[src/rtl/if_fetch_stage.sv]
// Instruction-fetch stage: owns the PC, issues one imem request at a time over a
// valid/ready handshake, and fills the IF/ID register consumed by decode.
module if_fetch_stage #(
   parameter int                         WORD_BITWIDTH = 32,
   parameter int                         ADDR_BITWIDTH = 32,
   parameter logic [ADDR_BITWIDTH-1:0]   RESET_PC      = 32'h00000000,
   parameter int                         PC_STEP       = 4,
   parameter logic [WORD_BITWIDTH-1:0]   NOP_INST      = 32'h00000013
) (
   input  logic                      clk,
   input  logic                      rst,
   output logic                      imem_req_valid,
   input  logic                      imem_req_ready,
   output logic [ADDR_BITWIDTH-1:0]  imem_addr,
   input  logic                      imem_resp_valid,
   output logic                      imem_resp_ready,
   input  logic [WORD_BITWIDTH-1:0]  imem_resp_data,
   input  logic                      id_stall,
   input  logic                      branch_taken,
   input  logic [ADDR_BITWIDTH-1:0]  branch_target,
   output logic                      if_id_valid,
   output logic [WORD_BITWIDTH-1:0]  if_id_instruction,
   output logic [ADDR_BITWIDTH-1:0]  if_id_pc
);

   typedef enum logic {
      ST_REQ,
      ST_WAIT
   } state_t;

   state_t                     state;
   state_t                     next_state;
   logic [ADDR_BITWIDTH-1:0]   pc;
   logic                       kill;

   logic                       req_fire;
   logic                       resp_fire;
   logic                       load;
   logic                       outstanding_after;
   logic [ADDR_BITWIDTH-1:0]   target_aligned;

   // A response is taken whenever the handshake completes; whether it is kept is decided by kill/redirect.
   assign req_fire          = imem_req_valid & imem_req_ready;
   assign resp_fire         = (state == ST_WAIT) & imem_resp_valid & imem_resp_ready;
   assign load              = resp_fire & ~kill & ~branch_taken;
   assign outstanding_after = ((state == ST_WAIT) & ~resp_fire) | req_fire;
   assign target_aligned    = branch_target & ~ADDR_BITWIDTH'(3);

   always_ff @(posedge clk) begin
      if (rst) begin
         state <= ST_REQ;
      end else begin
         state <= next_state;
      end
   end

   always_comb begin
      next_state = state;
      if (branch_taken) begin
         next_state = outstanding_after ? ST_WAIT : ST_REQ;
      end else begin
         case (state)
            ST_REQ:  if (imem_req_ready) next_state = ST_WAIT;
            ST_WAIT: if (resp_fire)      next_state = ST_REQ;
            default: next_state = ST_REQ;
         endcase
      end
   end

   always_comb begin
      imem_req_valid  = (state == ST_REQ);
      imem_resp_ready = (state == ST_WAIT) & (kill | ~if_id_valid | ~id_stall);
      imem_addr       = pc;
   end

   // kill marks the single in-flight response that belongs to the pre-redirect path.
   always_ff @(posedge clk) begin
      if (rst) begin
         kill <= 1'b0;
      end else if (branch_taken) begin
         kill <= outstanding_after;
      end else if (resp_fire && kill) begin
         kill <= 1'b0;
      end
   end

   always_ff @(posedge clk) begin
      if (rst) begin
         pc <= RESET_PC;
      end else if (branch_taken) begin
         pc <= target_aligned;
      end else if (load) begin
         pc <= pc + ADDR_BITWIDTH'(PC_STEP);
      end
   end

   // Redirect flushes, a kept response loads, otherwise decode drains the register unless stalled.
   always_ff @(posedge clk) begin
      if (rst) begin
         if_id_valid       <= 1'b0;
         if_id_instruction <= NOP_INST;
         if_id_pc          <= RESET_PC;
      end else if (branch_taken) begin
         if_id_valid       <= 1'b0;
         if_id_instruction <= NOP_INST;
      end else if (load) begin
         if_id_valid       <= 1'b1;
         if_id_instruction <= imem_resp_data;
         if_id_pc          <= pc;
      end else if (if_id_valid && !id_stall) begin
         if_id_valid       <= 1'b0;
         if_id_instruction <= NOP_INST;
      end
   end

endmodule

[config.mk]
export PLATFORM = ihp-sg13g2
export DESIGN_NAME = if_fetch_stage
export DESIGN_NICKNAME = d
export VERILOG_FILES = /design/src/rtl/if_fetch_stage.sv
export SDC_FILE = /design/constraint.sdc
export NUM_CORES = 1
export LEC_CHECK = 0
export ABC_AREA = 1
export BUFFER_PORTS_ARGS = -buffer_cell sg13g2_buf_4
export CAP_MARGIN = 20
export CELL_PAD_IN_SITES_DETAIL_PLACEMENT = 0
export CELL_PAD_IN_SITES_GLOBAL_PLACEMENT = 1
export CORE_ASPECT_RATIO = 0.75
export CORE_MARGIN = 22
export CORE_UTILIZATION = 35
export CTS_BUF_LIST = sg13g2_buf_4 sg13g2_buf_8 sg13g2_buf_16
export CTS_CLUSTER_DIAMETER = 100
export DETAILED_ROUTE_END_ITERATION = 7
export PLACE_DENSITY = 0.83
export SYNTH_ARGS = -nofsm -noshare
export SYNTH_HDL_FRONTEND = slang
export SYNTH_SLANG_ARGS = --single-unit
[constraint.sdc]
create_clock -name clk -period 3.1 [get_ports clk]
set_clock_uncertainty 0.1 [all_clocks]
set_input_delay 0.62 -clock clk [delete_from_list [all_inputs] [get_ports clk]]
set_output_delay 0.62 -clock clk [all_outputs]
set_load 0.02 [all_outputs]
# Yosys cells after proc, flatten, opt, wreduce, memory -nomap -nowiden
# Index checks and enable logic that the tools add are counted.
[classes]
order_cmp = 0
addsub = 1
reduce_logical = 8
eq_ne = 0
mux = 13
n_mul = 0
n_shift = 0
bitwise = 16
n_div = 0
[ops]
columns = ["cell", "count"]
rows = [
  ["$mux 32", 4],
  ["$add 32x3->32 const B", 1],
  ["$mux 1", 8],
  ["$and 1x1->1", 7],
  ["$not 1->1", 6],
  ["$reduce_bool 2->1", 3],
  ["$or 1x1->1", 3],
  ["$logic_and 1x1->1", 2],
  ["$pmux 1 s2", 1],
  ["$reduce_and 2->1", 1],
  ["$reduce_or 2->1", 1],
  ["$logic_not 1->1", 1],
]
[word_totals]
elab_cells = 45
romBits = 0
memories = 0
latchBits = 0
register_bits = 99
input_bits = 70
ram_bits = 0

# Logic depth before layout (Yosys ltp)
# Gate-level depths: netlist of run 1.
[logic_depth]
word_depth = 10
depth_mapped = 15
ltp_nobuf = 15

# Worst setup path before layout of run 1
# Ideal clock, no wire load.
[synth_timing]
path_kind = "register to register"
startpoint = "register pc[4] (netlist: imem_addr[4])"
endpoint = "register pc[31] (netlist: imem_addr[31])"
path_slack_ns = 0.558
required_time_ns = 2.879
t_arrival_ns = 2.321
path_stages_with_launch = 16
setup_ns = 0.121
synth_period_minus_slack_ns = 2.542
path_cell_list = "dfrbpq_1 > nand3_1 > nor3_2 > nand4_1 > nor3_2 > nand4_1 > nor3_2 > nand4_1 > nor3_2 > nand4_1 > nor3_2 > nand3_1 > nand2_1 > nand3_1 > nand2_1 > a21oi_2"
[synth_via]
elab_chain_cells = 3
[synth_rtl]
columns = ["element", "line_no", "rtl"]
rows = [
  ["from (decl)", "33", "logic [ADDR_BITWIDTH-1:0] pc;"],
  ["from (signal assigned)", "91", "pc <= target_aligned;"],
  ["from (signal assigned)", "93", "pc <= pc + ADDR_BITWIDTH'(PC_STEP);"],
  ["$add 32x3->32", "93", ""],
  ["$mux 32", "92", "end else if (load) begin"],
  ["$mux 32", "90", "end else if (branch_taken) begin"],
]
# Every way passes these cells. The select of a mux whose other input is x is not followed.
# A chain may end at the register's enable or synchronous reset.

# Worst setup path after layout of run 1
# Ends and elaborated chain as after synthesis.

==> run metrics, run 1 <==
placed insts=747; CTS clock-pin slew for the worst setup and hold paths=~0.03 ns; Main synth FF type=dfrbpq_1; Max Clk Rate=358 MHz; area of the multi-input gates=between 2000 and 3000 um2; most frequent cells in the layout=163 x buf_4, 95 x dfrbpq_1, 95 x tiehi, 62 x a21oi_1, 56 x a22oi_1; VDD IR-drop max=around 3.8 mV; Die Area=38100 um2; post-synthesis compound-gate area fraction=19.5%; final instance area=11800 um2; most common cell after layout, fill and taps aside=buf_4; Tot Pwr=3.11 mW; cell row count=34; Seq/Total Area, Yosys=58.5%; Post-Syn Instances=476; total track usage=~7.3%; setup TNS=0 ns; CP most frequent cell=nor3_2; WL/cell=between 20 and 30 um; period utilization=90.0%; post-synthesis xor/xnor area fraction=less than 1%; Area Growth Syn to Fin=48.5%; Final HPWL DP=17.1 mm; core area=~22000 um2; CP Data Arrival Time=2.86 ns; H-tree level count=4; Setup Viol. Count Final=0; first-pass GRT wire length=31.0 mm; post-place setup slack=between 0.2 and 0.25 ns; Worst Max-Slew Pin Slew=0.401 ns; CTS Sinks=95; Non-Filler Instances=767; Setup crit end kind=flop; effective utilization at floorplan=35.6%; # IOs=around 170; Die Wd=around 220 um; Vias=4079; port bufs=162; CP max stage cell=nand4_1; minimum clock period=~2.8 ns; Max-slew headroom=84.0%; CTS Buffer Depth=2; max-slew violation count=0; RSZ-0062 raised after global routing=no; Layout Utilization=a little over half; mux cell area share after synthesis=0%; Die H=between 150 and 200 um; CTS tree=built; Leakage Power=between 700 and 800 nW; max-fanout violation count=1; final RePlAce weighted congestion=0.569; worst hold margin=0.216 ns; grt ovf=0; synth unique cells=21; number of global-route vias before repair=between 4000 and 5000; Setup crit start kind=flop; final worst setup slack=0.310 ns; final WL=20.4 mm; DR iter-0 viols=114; vias per inst=5.32; fin nets=838; simple-gate portion of the synthesized area=13.7%; Initial DRT Pass Iterations=4; Clock Latency Late Sink=~0.29 ns; Netlist Area Pre-Place=7950 um2; largest net degree at the start of global routing=17; layout cell share with drive strength beyond 1=24.4%; post_cts resized=0; crit-path max FO=6; Fin. Hold Viols=0; DRC viols=0; failing checks=fanout limit; Post-CTS Setup Bufs=0; CTS buffer count=17; FILL cells=between 1000 and 1500; largest family of logic cells by synthesized area=compound AO/OA/AOI/OAI gates; Yosys Warn Count=1; CTS Root Cell=buf_8; Worst Hold Class=flop to flop; Cell Chain, Critical Path=nand3_1 -> nor3_2 -> nand4_1 -> buf_2 -> nor3_2 -> nand4_1 -> nor3_2 -> nand4_1 -> buf_4 -> nor3_2 -> nand4_1 -> nor3_2 -> nand3_1 -> nand2_1 -> nand3_1 -> nand2_1 -> a21oi_2; Crit Path Category=flop to flop; Seq cells post-synth=95; max-cap violations=0; Sequential Area=4650 um2; status=finished with violations; Critical Path RT=3.17 ns; Area after DPL=11000 um2; hold_buf cts=0; syn_area_per_cell=16.7 um2; n_taps=0; Antenna Nets Post-Route=0; power density over cell area=263 nW/um2; initial antenna violation count=0; Max stage delay on crit path=0.27 ns; Antenna diodes=0
-- sequential cells by signal (all words and copies together) (netlist names) --
signal	cells
if_id_valid	1
kill	1
imem_addr	30
state	1
if_id_instruction	32
if_id_pc	30
-- Yosys cell counts (2+ instances only) --
library cell	n	area, um2
dfrbpq_1	95	4650
a21oi_1	62	562
a22oi_1	56	608
inv_1	49	267
nor2_1	47	341
nand2_1	39	283
o21ai_1	37	336
buf_1	33	240
nand3_1	32	290
nand4_1	5	54.4
nor3_2	5	81.6
buf_8	4	94.3
xnor2_1	3	43.5
nor2b_1	2	18.1
-- logic make-up after synthesis --
logic type / count (synthesis)
AO/OA/AOI/OAI: 158
XOR/XNOR: 3
buffers and inverters: 86
flip-flops: 95
other: 2
AND/OR/NAND/NOR: 132
-- report_power, final --
part           internal (mW)  switching, mW
clock                  0.773          0.370
combinational          0.109          0.126
sequential              1.70         0.0238
total                   2.59          0.520
-- routing by layer --
metal   vias up  wire length, um  global-route usage, %
Metal2     1839            10900                   17.6
Metal5        -                0                      0
Metal4        0              345                  0.233
Metal1     2201                -                      -
Metal3       39             9070                   11.9
-- final cells by class --
class,instances,share of cell area [%]
Sequential cell,95,39.4
Timing Repair Buffer,213,23.1
Multi-Input combinational cell,293,22.7
Clock buffer,17,6.35
Tie cell,99,6.08
Inverter,49,2.26
Clock inverter,1,0.0461
-- critical path: cells and delay by family (launching register included) --
kind / cells / cell delay (ns)
compound gates: 1 / 0.05
buf+inv: 2 / 0.24
flops: 1 / 0.23
simple gates: 14 / 2.02
-- worst paths after layout --
kind | start | endpoint | slack, ns | cells after the start
setup / recovery | imem_addr[4] | imem_addr[31] | 0.31 | 17
hold / removal | if_id_instruction[26] | if_id_instruction[26] | 0.22 | 2
setup reg to reg | imem_addr[4] | imem_addr[31] | 0.31 | 17
hold reg to reg | if_id_instruction[26] | if_id_instruction[26] | 0.22 | 2
Note: power is estimated with default switching activity, not from simulation.
==> run 2: changes to the inputs <==
==> constraint.sdc (replaced) <==
create_clock -name clk -period 2.8 [get_ports clk]
set_clock_uncertainty 0.1 [all_clocks]
set_input_delay 0.56 -clock clk [delete_from_list [all_inputs] [get_ports clk]]
set_output_delay 0.56 -clock clk [all_outputs]
set_load 0.02 [all_outputs]
==> run metrics, run 2 (synthesis results as in run 1) <==
final worst setup slack=~0.19 ns; worst hold margin=~0.21 ns; Setup crit start kind=flop; Antenna diodes=0; Vias=4112; Post-CTS Setup Bufs=0; Setup crit end kind=flop; largest net degree at the start of global routing=17; Area after DPL=11100 um2; most common cell after layout, fill and taps aside=buf_4; effective utilization at floorplan=35.6%; Leakage Power=730 nW; Cell Chain, Critical Path=nand3_1 -> nor3_2 -> nand4_1 -> buf_2 -> nor3_2 -> nand4_1 -> nor3_2 -> nand4_1 -> nor3_2 -> nand4_1 -> nor3_2 -> buf_1 -> nand3_1 -> nand2_1 -> nand3_1 -> a21oi_1; Setup Viol. Count Final=0; max-slew violation count=0; status=finished with violations; failing checks=fanout limit; max FFs per register=32; n_taps=0; Worst Max-Slew Pin Slew=about 0.31 ns; DR iter-0 viols=185; post-place setup slack=0.155 ns; power density over cell area=289 nW/um2; VDD IR-drop max=roughly 3.2 mV; most frequent cells in the layout=162 x buf_4, 95 x dfrbpq_1, 95 x tiehi, 62 x a21oi_1, 62 x buf_1; layout cell share with drive strength beyond 1=24.0%; CTS buffer count=17; CTS tree=built; Fin. Hold Viols=0; Layout Utilization=53.3%; core area=22300 um2; CTS Root Cell=buf_8; vias per inst=5.27; final instance area=~12000 um2; Clock Latency Late Sink=0.30 ns; final WL=20.7 mm; first-pass GRT wire length=roughly 31 mm; # IOs=169; Die H=175 um; CTS Sinks=95; fin nets=851; CP max stage cell=dfrbpq_1; WL/cell=26.5 um; CTS clock-pin slew for the worst setup and hold paths=approximately 0.03 ns; Crit Path Category=flop to flop; CP most frequent cell=nor3_2; Final HPWL DP=17.2 mm; post_cts resized=0; port bufs=162; Critical Path RT=2.87 ns; max-cap violations=0; period utilization=93.2%; total track usage=roughly 7.3%; Die Area=38100 um2; DRC viols=0; CTS Buffer Depth=2; Max stage delay on crit path=0.23 ns; cell row count=34; placed insts=748; Initial DRT Pass Iterations=4; H-tree level count=4; grt ovf=0; Die Wd=218 um; Worst Path Buf+Inv=2; Area Growth Syn to Fin=49.8%; number of global-route vias before repair=4455; Top reg by flops=if_id_instruction; minimum clock period=2.61 ns; Worst Hold Class=flop to flop; Max Clk Rate=383 MHz; CP Data Arrival Time=2.68 ns; Crit path max-delay family=simple AND/OR/NAND/NOR gates; Non-Filler Instances=around 800; crit-path max FO=5; initial antenna violation count=0; Max-slew headroom=87.4%; final RePlAce weighted congestion=~0.57; Antenna Nets Post-Route=0; hold_buf cts=0; max-fanout violation count=1
run 2: cell types whose count changed in the layout (fill, tap and decap cells not counted), sizes merged:
cell	before	now
buf	230	243
run 2: worst paths after layout:
kind | start | to | slack [ns] | cells past startpoint
min reg2reg | if_id_instruction[2] | if_id_instruction[2] | 0.21 | 2
max | imem_addr[4] | imem_addr[30] | 0.19 | 16
min | if_id_instruction[2] | if_id_instruction[2] | 0.21 | 2
max reg2reg | imem_addr[4] | imem_addr[30] | 0.19 | 16
run 2: worst reg2reg max path: stages, from the launching register on:
cell      delay, ns
dfrbpq_1       0.23
nand3_1        0.13
nor3_2         0.18
nand4_1        0.13
buf_2          0.11
nor3_2         0.10
nand4_1        0.18
nor3_2         0.16
nand4_1        0.17
nor3_2         0.17
nand4_1        0.22
nor3_2         0.19
buf_1          0.12
nand3_1        0.10
nand2_1        0.05
nand3_1        0.07
a21oi_1        0.07
run 2: routing by layer:
layer   global-route usage [%]  part of all wire (%)  vias up  wire length (um)
Metal5                       0                     0        -                 0
Metal4                  0.0931                  0.73        0               151
Metal3                    12.1                    45       32              9280
Metal2                    17.8                    54     1861             11200
Metal1                       -                     -     2219                 -
run 2: metrics by stage:
stage / TNS [ns] / power, mW
after floorplan: 0 / 2.05
after CTS: 0 / 3.47
after global placement: 0 / 2.19
after global routing: -0.0814 / 3.55
after detailed placement: 0 / 2.19
final: 0 / 3.44
run 2: cell type report:
| class | instances | area, um2 |
|---|---|---|
| timing repair buffer | 226 | 2830 |
| fill | 1275 | 10400 |
| clock buffer | 17 | 749 |
| inverter | 49 | 267 |
| sequential | 95 | 4650 |
| clock inverter | 1 | 5.44 |
| tie | 99 | 719 |
| multi-input combinational | 293 | 2680 |
run 2: power breakdown:
part | internal (mW) | switching (mW)
Sequential | 1.89 | 0.0262
Combinational | 0.121 | 0.142
Clock | 0.856 | 0.407
==> run 3: changes to the inputs <==
==> config.mk (replaced) <==
export PLATFORM = ihp-sg13g2
export DESIGN_NAME = if_fetch_stage
export DESIGN_NICKNAME = d
export VERILOG_FILES = /design/src/rtl/if_fetch_stage.sv
export SDC_FILE = /design/constraint.sdc
export NUM_CORES = 1
export LEC_CHECK = 0
export BUFFER_PORTS_ARGS = -buffer_cell sg13g2_buf_4
export CAP_MARGIN = 10
export CELL_PAD_IN_SITES_DETAIL_PLACEMENT = 0
export CELL_PAD_IN_SITES_GLOBAL_PLACEMENT = 1
export CORE_ASPECT_RATIO = 0.75
export CORE_MARGIN = 22
export CORE_UTILIZATION = 30
export CTS_BUF_LIST = sg13g2_buf_4 sg13g2_buf_8 sg13g2_buf_16
export CTS_CLUSTER_DIAMETER = 100
export DETAILED_ROUTE_END_ITERATION = 7
export PLACE_DENSITY = 0.73
export SYNTH_ARGS = -nofsm -noshare
export SYNTH_HDL_FRONTEND = slang
export SYNTH_SLANG_ARGS = --single-unit
==> run metrics, run 3 <==
Leakage Power=between 1000 and 1500 nW; Antenna Nets Post-Route=0; Antenna diodes=0; grt ovf=0; CTS Buffer Depth=2; final RePlAce weighted congestion=between 0.5 and 0.6; Netlist Area Pre-Place=8240 um2; vias per inst=between 5 and 6; port bufs=about 160; Main synth FF type=dfrbpq_1; max-cap violations=0; Die H=188 um; period utilization=66.7%; Setup crit start kind=input port; Yosys top cell by area=dfrbpq_1; effective utilization at floorplan=30.8%; Seq cells post-synth=95; CTS clock-pin slew for the worst setup and hold paths=0.03 ns; minimum clock period=~1.9 ns; layout cell share with drive strength beyond 1=25.1%; most common cell after layout, fill and taps aside=buf_4; Max-slew headroom=82.8%; max FFs per register=32; Critical path origin=id_stall; post-place setup slack=0.591 ns; total track usage=6.33%; most frequent cells in the layout=162 x buf_4, 95 x dfrbpq_1, 95 x tiehi, 86 x nand2_1, 58 x a21oi_1; CTS tree=built; Post-Syn Instances=483; Worst Hold Class=flop to flop; CTS Root Cell=buf_8; final worst setup slack=a little over 0.9 ns; Layout Utilization=45.1%; status=finished with violations; final WL=20.7 mm; CTS Sinks=95; # IOs=169; Area contributors post-synth=dfrbpq_1 57%, nand2_1 7.6%, a21oi_1 6.4%; Yosys Warn Count=1; post_cts resized=0; worst hold margin=0.198 ns; synth cell count leaders=95 x dfrbpq_1, 86 x nand2_1, 58 x a21oi_1, 43 x nor2_1, 33 x buf_1; Worst Max-Slew Pin Slew=about 0.43 ns; number of global-route vias before repair=4490; reg-to-reg critical path startpoint=if_id_valid; Die Area=between 40000 and 50000 um2; Tot Pwr=3.41 mW; cell row count=37; Clock Latency Late Sink=0.30 ns; Die Wd=roughly 240 um; max-slew violation count=0; DRC viols=0; core area=26700 um2; first-pass GRT wire length=around 32 mm; reg2reg path depth=8; max-fanout violation count=1; Setup Viol. Count Final=0; Area Growth Syn to Fin=46.2%; fin nets=roughly 840; cell with the most instances after synthesis=dfrbpq_1; RSZ-0062 raised after global routing=no; n_taps=0; H-tree level count=4; Vias=4026; Top reg by flops=if_id_instruction; Initial DRT Pass Iterations=4; syn_area_per_cell=around 17 um2; VDD IR-drop max=4.54 mV; initial antenna violation count=0; Critical Path RT=2.86 ns; DR iter-0 viols=147; Seq/Total Area, Yosys=56.5%; WL/cell=27.0 um; CP Data Arrival Time=1.93 ns; synth unique cells=30; failing checks=fanout limit; hold_buf cts=0; CTS buffer count=17; HP Start=if_id_pc[22]; largest net degree at the start of global routing=17; Setup crit end kind=flop; Max Clk Rate=535 MHz; Crit Path Category=input port to flop; Post-CTS Setup Bufs=0; power density over cell area=283 nW/um2; Fin. Hold Viols=0; worst hold path stage count=2; crit-path max FO=8; share of the synthesized area in the top cell type=56.5%; Final HPWL DP=about 17 mm; setup TNS=0 ns
## run 3: worst max-delay path, stage by stage
cell and delay, ns:
buf_4 0.06, a21oi_2 0.08, buf_1 0.16, and3_1 0.28
buf_1 0.23, buf_1 0.19, buf_1 0.19, nand2_1 0.10
a21oi_1 0.08
## run 3: layout make-up
type	instances	area (um2)
clock buffer	17	749
clock inverter	1	5.44
fill	1583	14700
inverter	12	67.1
multi-input combinational	333	3160
sequential	95	4650
tie	99	719
timing repair buffer	207	2680
## run 3: power by group
part           total, mW  internal (mW)  switching [mW]
registers           1.91           1.88          0.0331
logic              0.229          0.111           0.117
clock network       1.27          0.856           0.413
## run 3: kinds of logic after synthesis
kind of cell,share of synthesized area [%]
simple gates,21.1
compound gates,13.1
flops,56.5
buf+inv,4.91
xor+xnor,4.23
other cells,0.176
## run 3: routing by layer
layer,track usage [%],routed length [um],vias up
Metal1,-,-,2189
Metal2,14.7,10800,1813
Metal3,11.0,9680,24
Metal4,0,198,0
Metal5,0,0,-
## run 3: path summary, 6_finish.rpt
kind | to | slack (ns)
setup / recovery | if_id_pc[29] | 0.93
hold / removal | if_id_pc[22] | 0.20
setup reg to reg | if_id_instruction[2] | 1.03
hold reg to reg | if_id_pc[22] | 0.20
## run 3: per-stage QoR
step,cells,cell area (um2)
floorplan,580,8940
global placement,746,11300
detailed placement,746,11300
CTS,764,12000
global route,764,12000
finish,764,12000
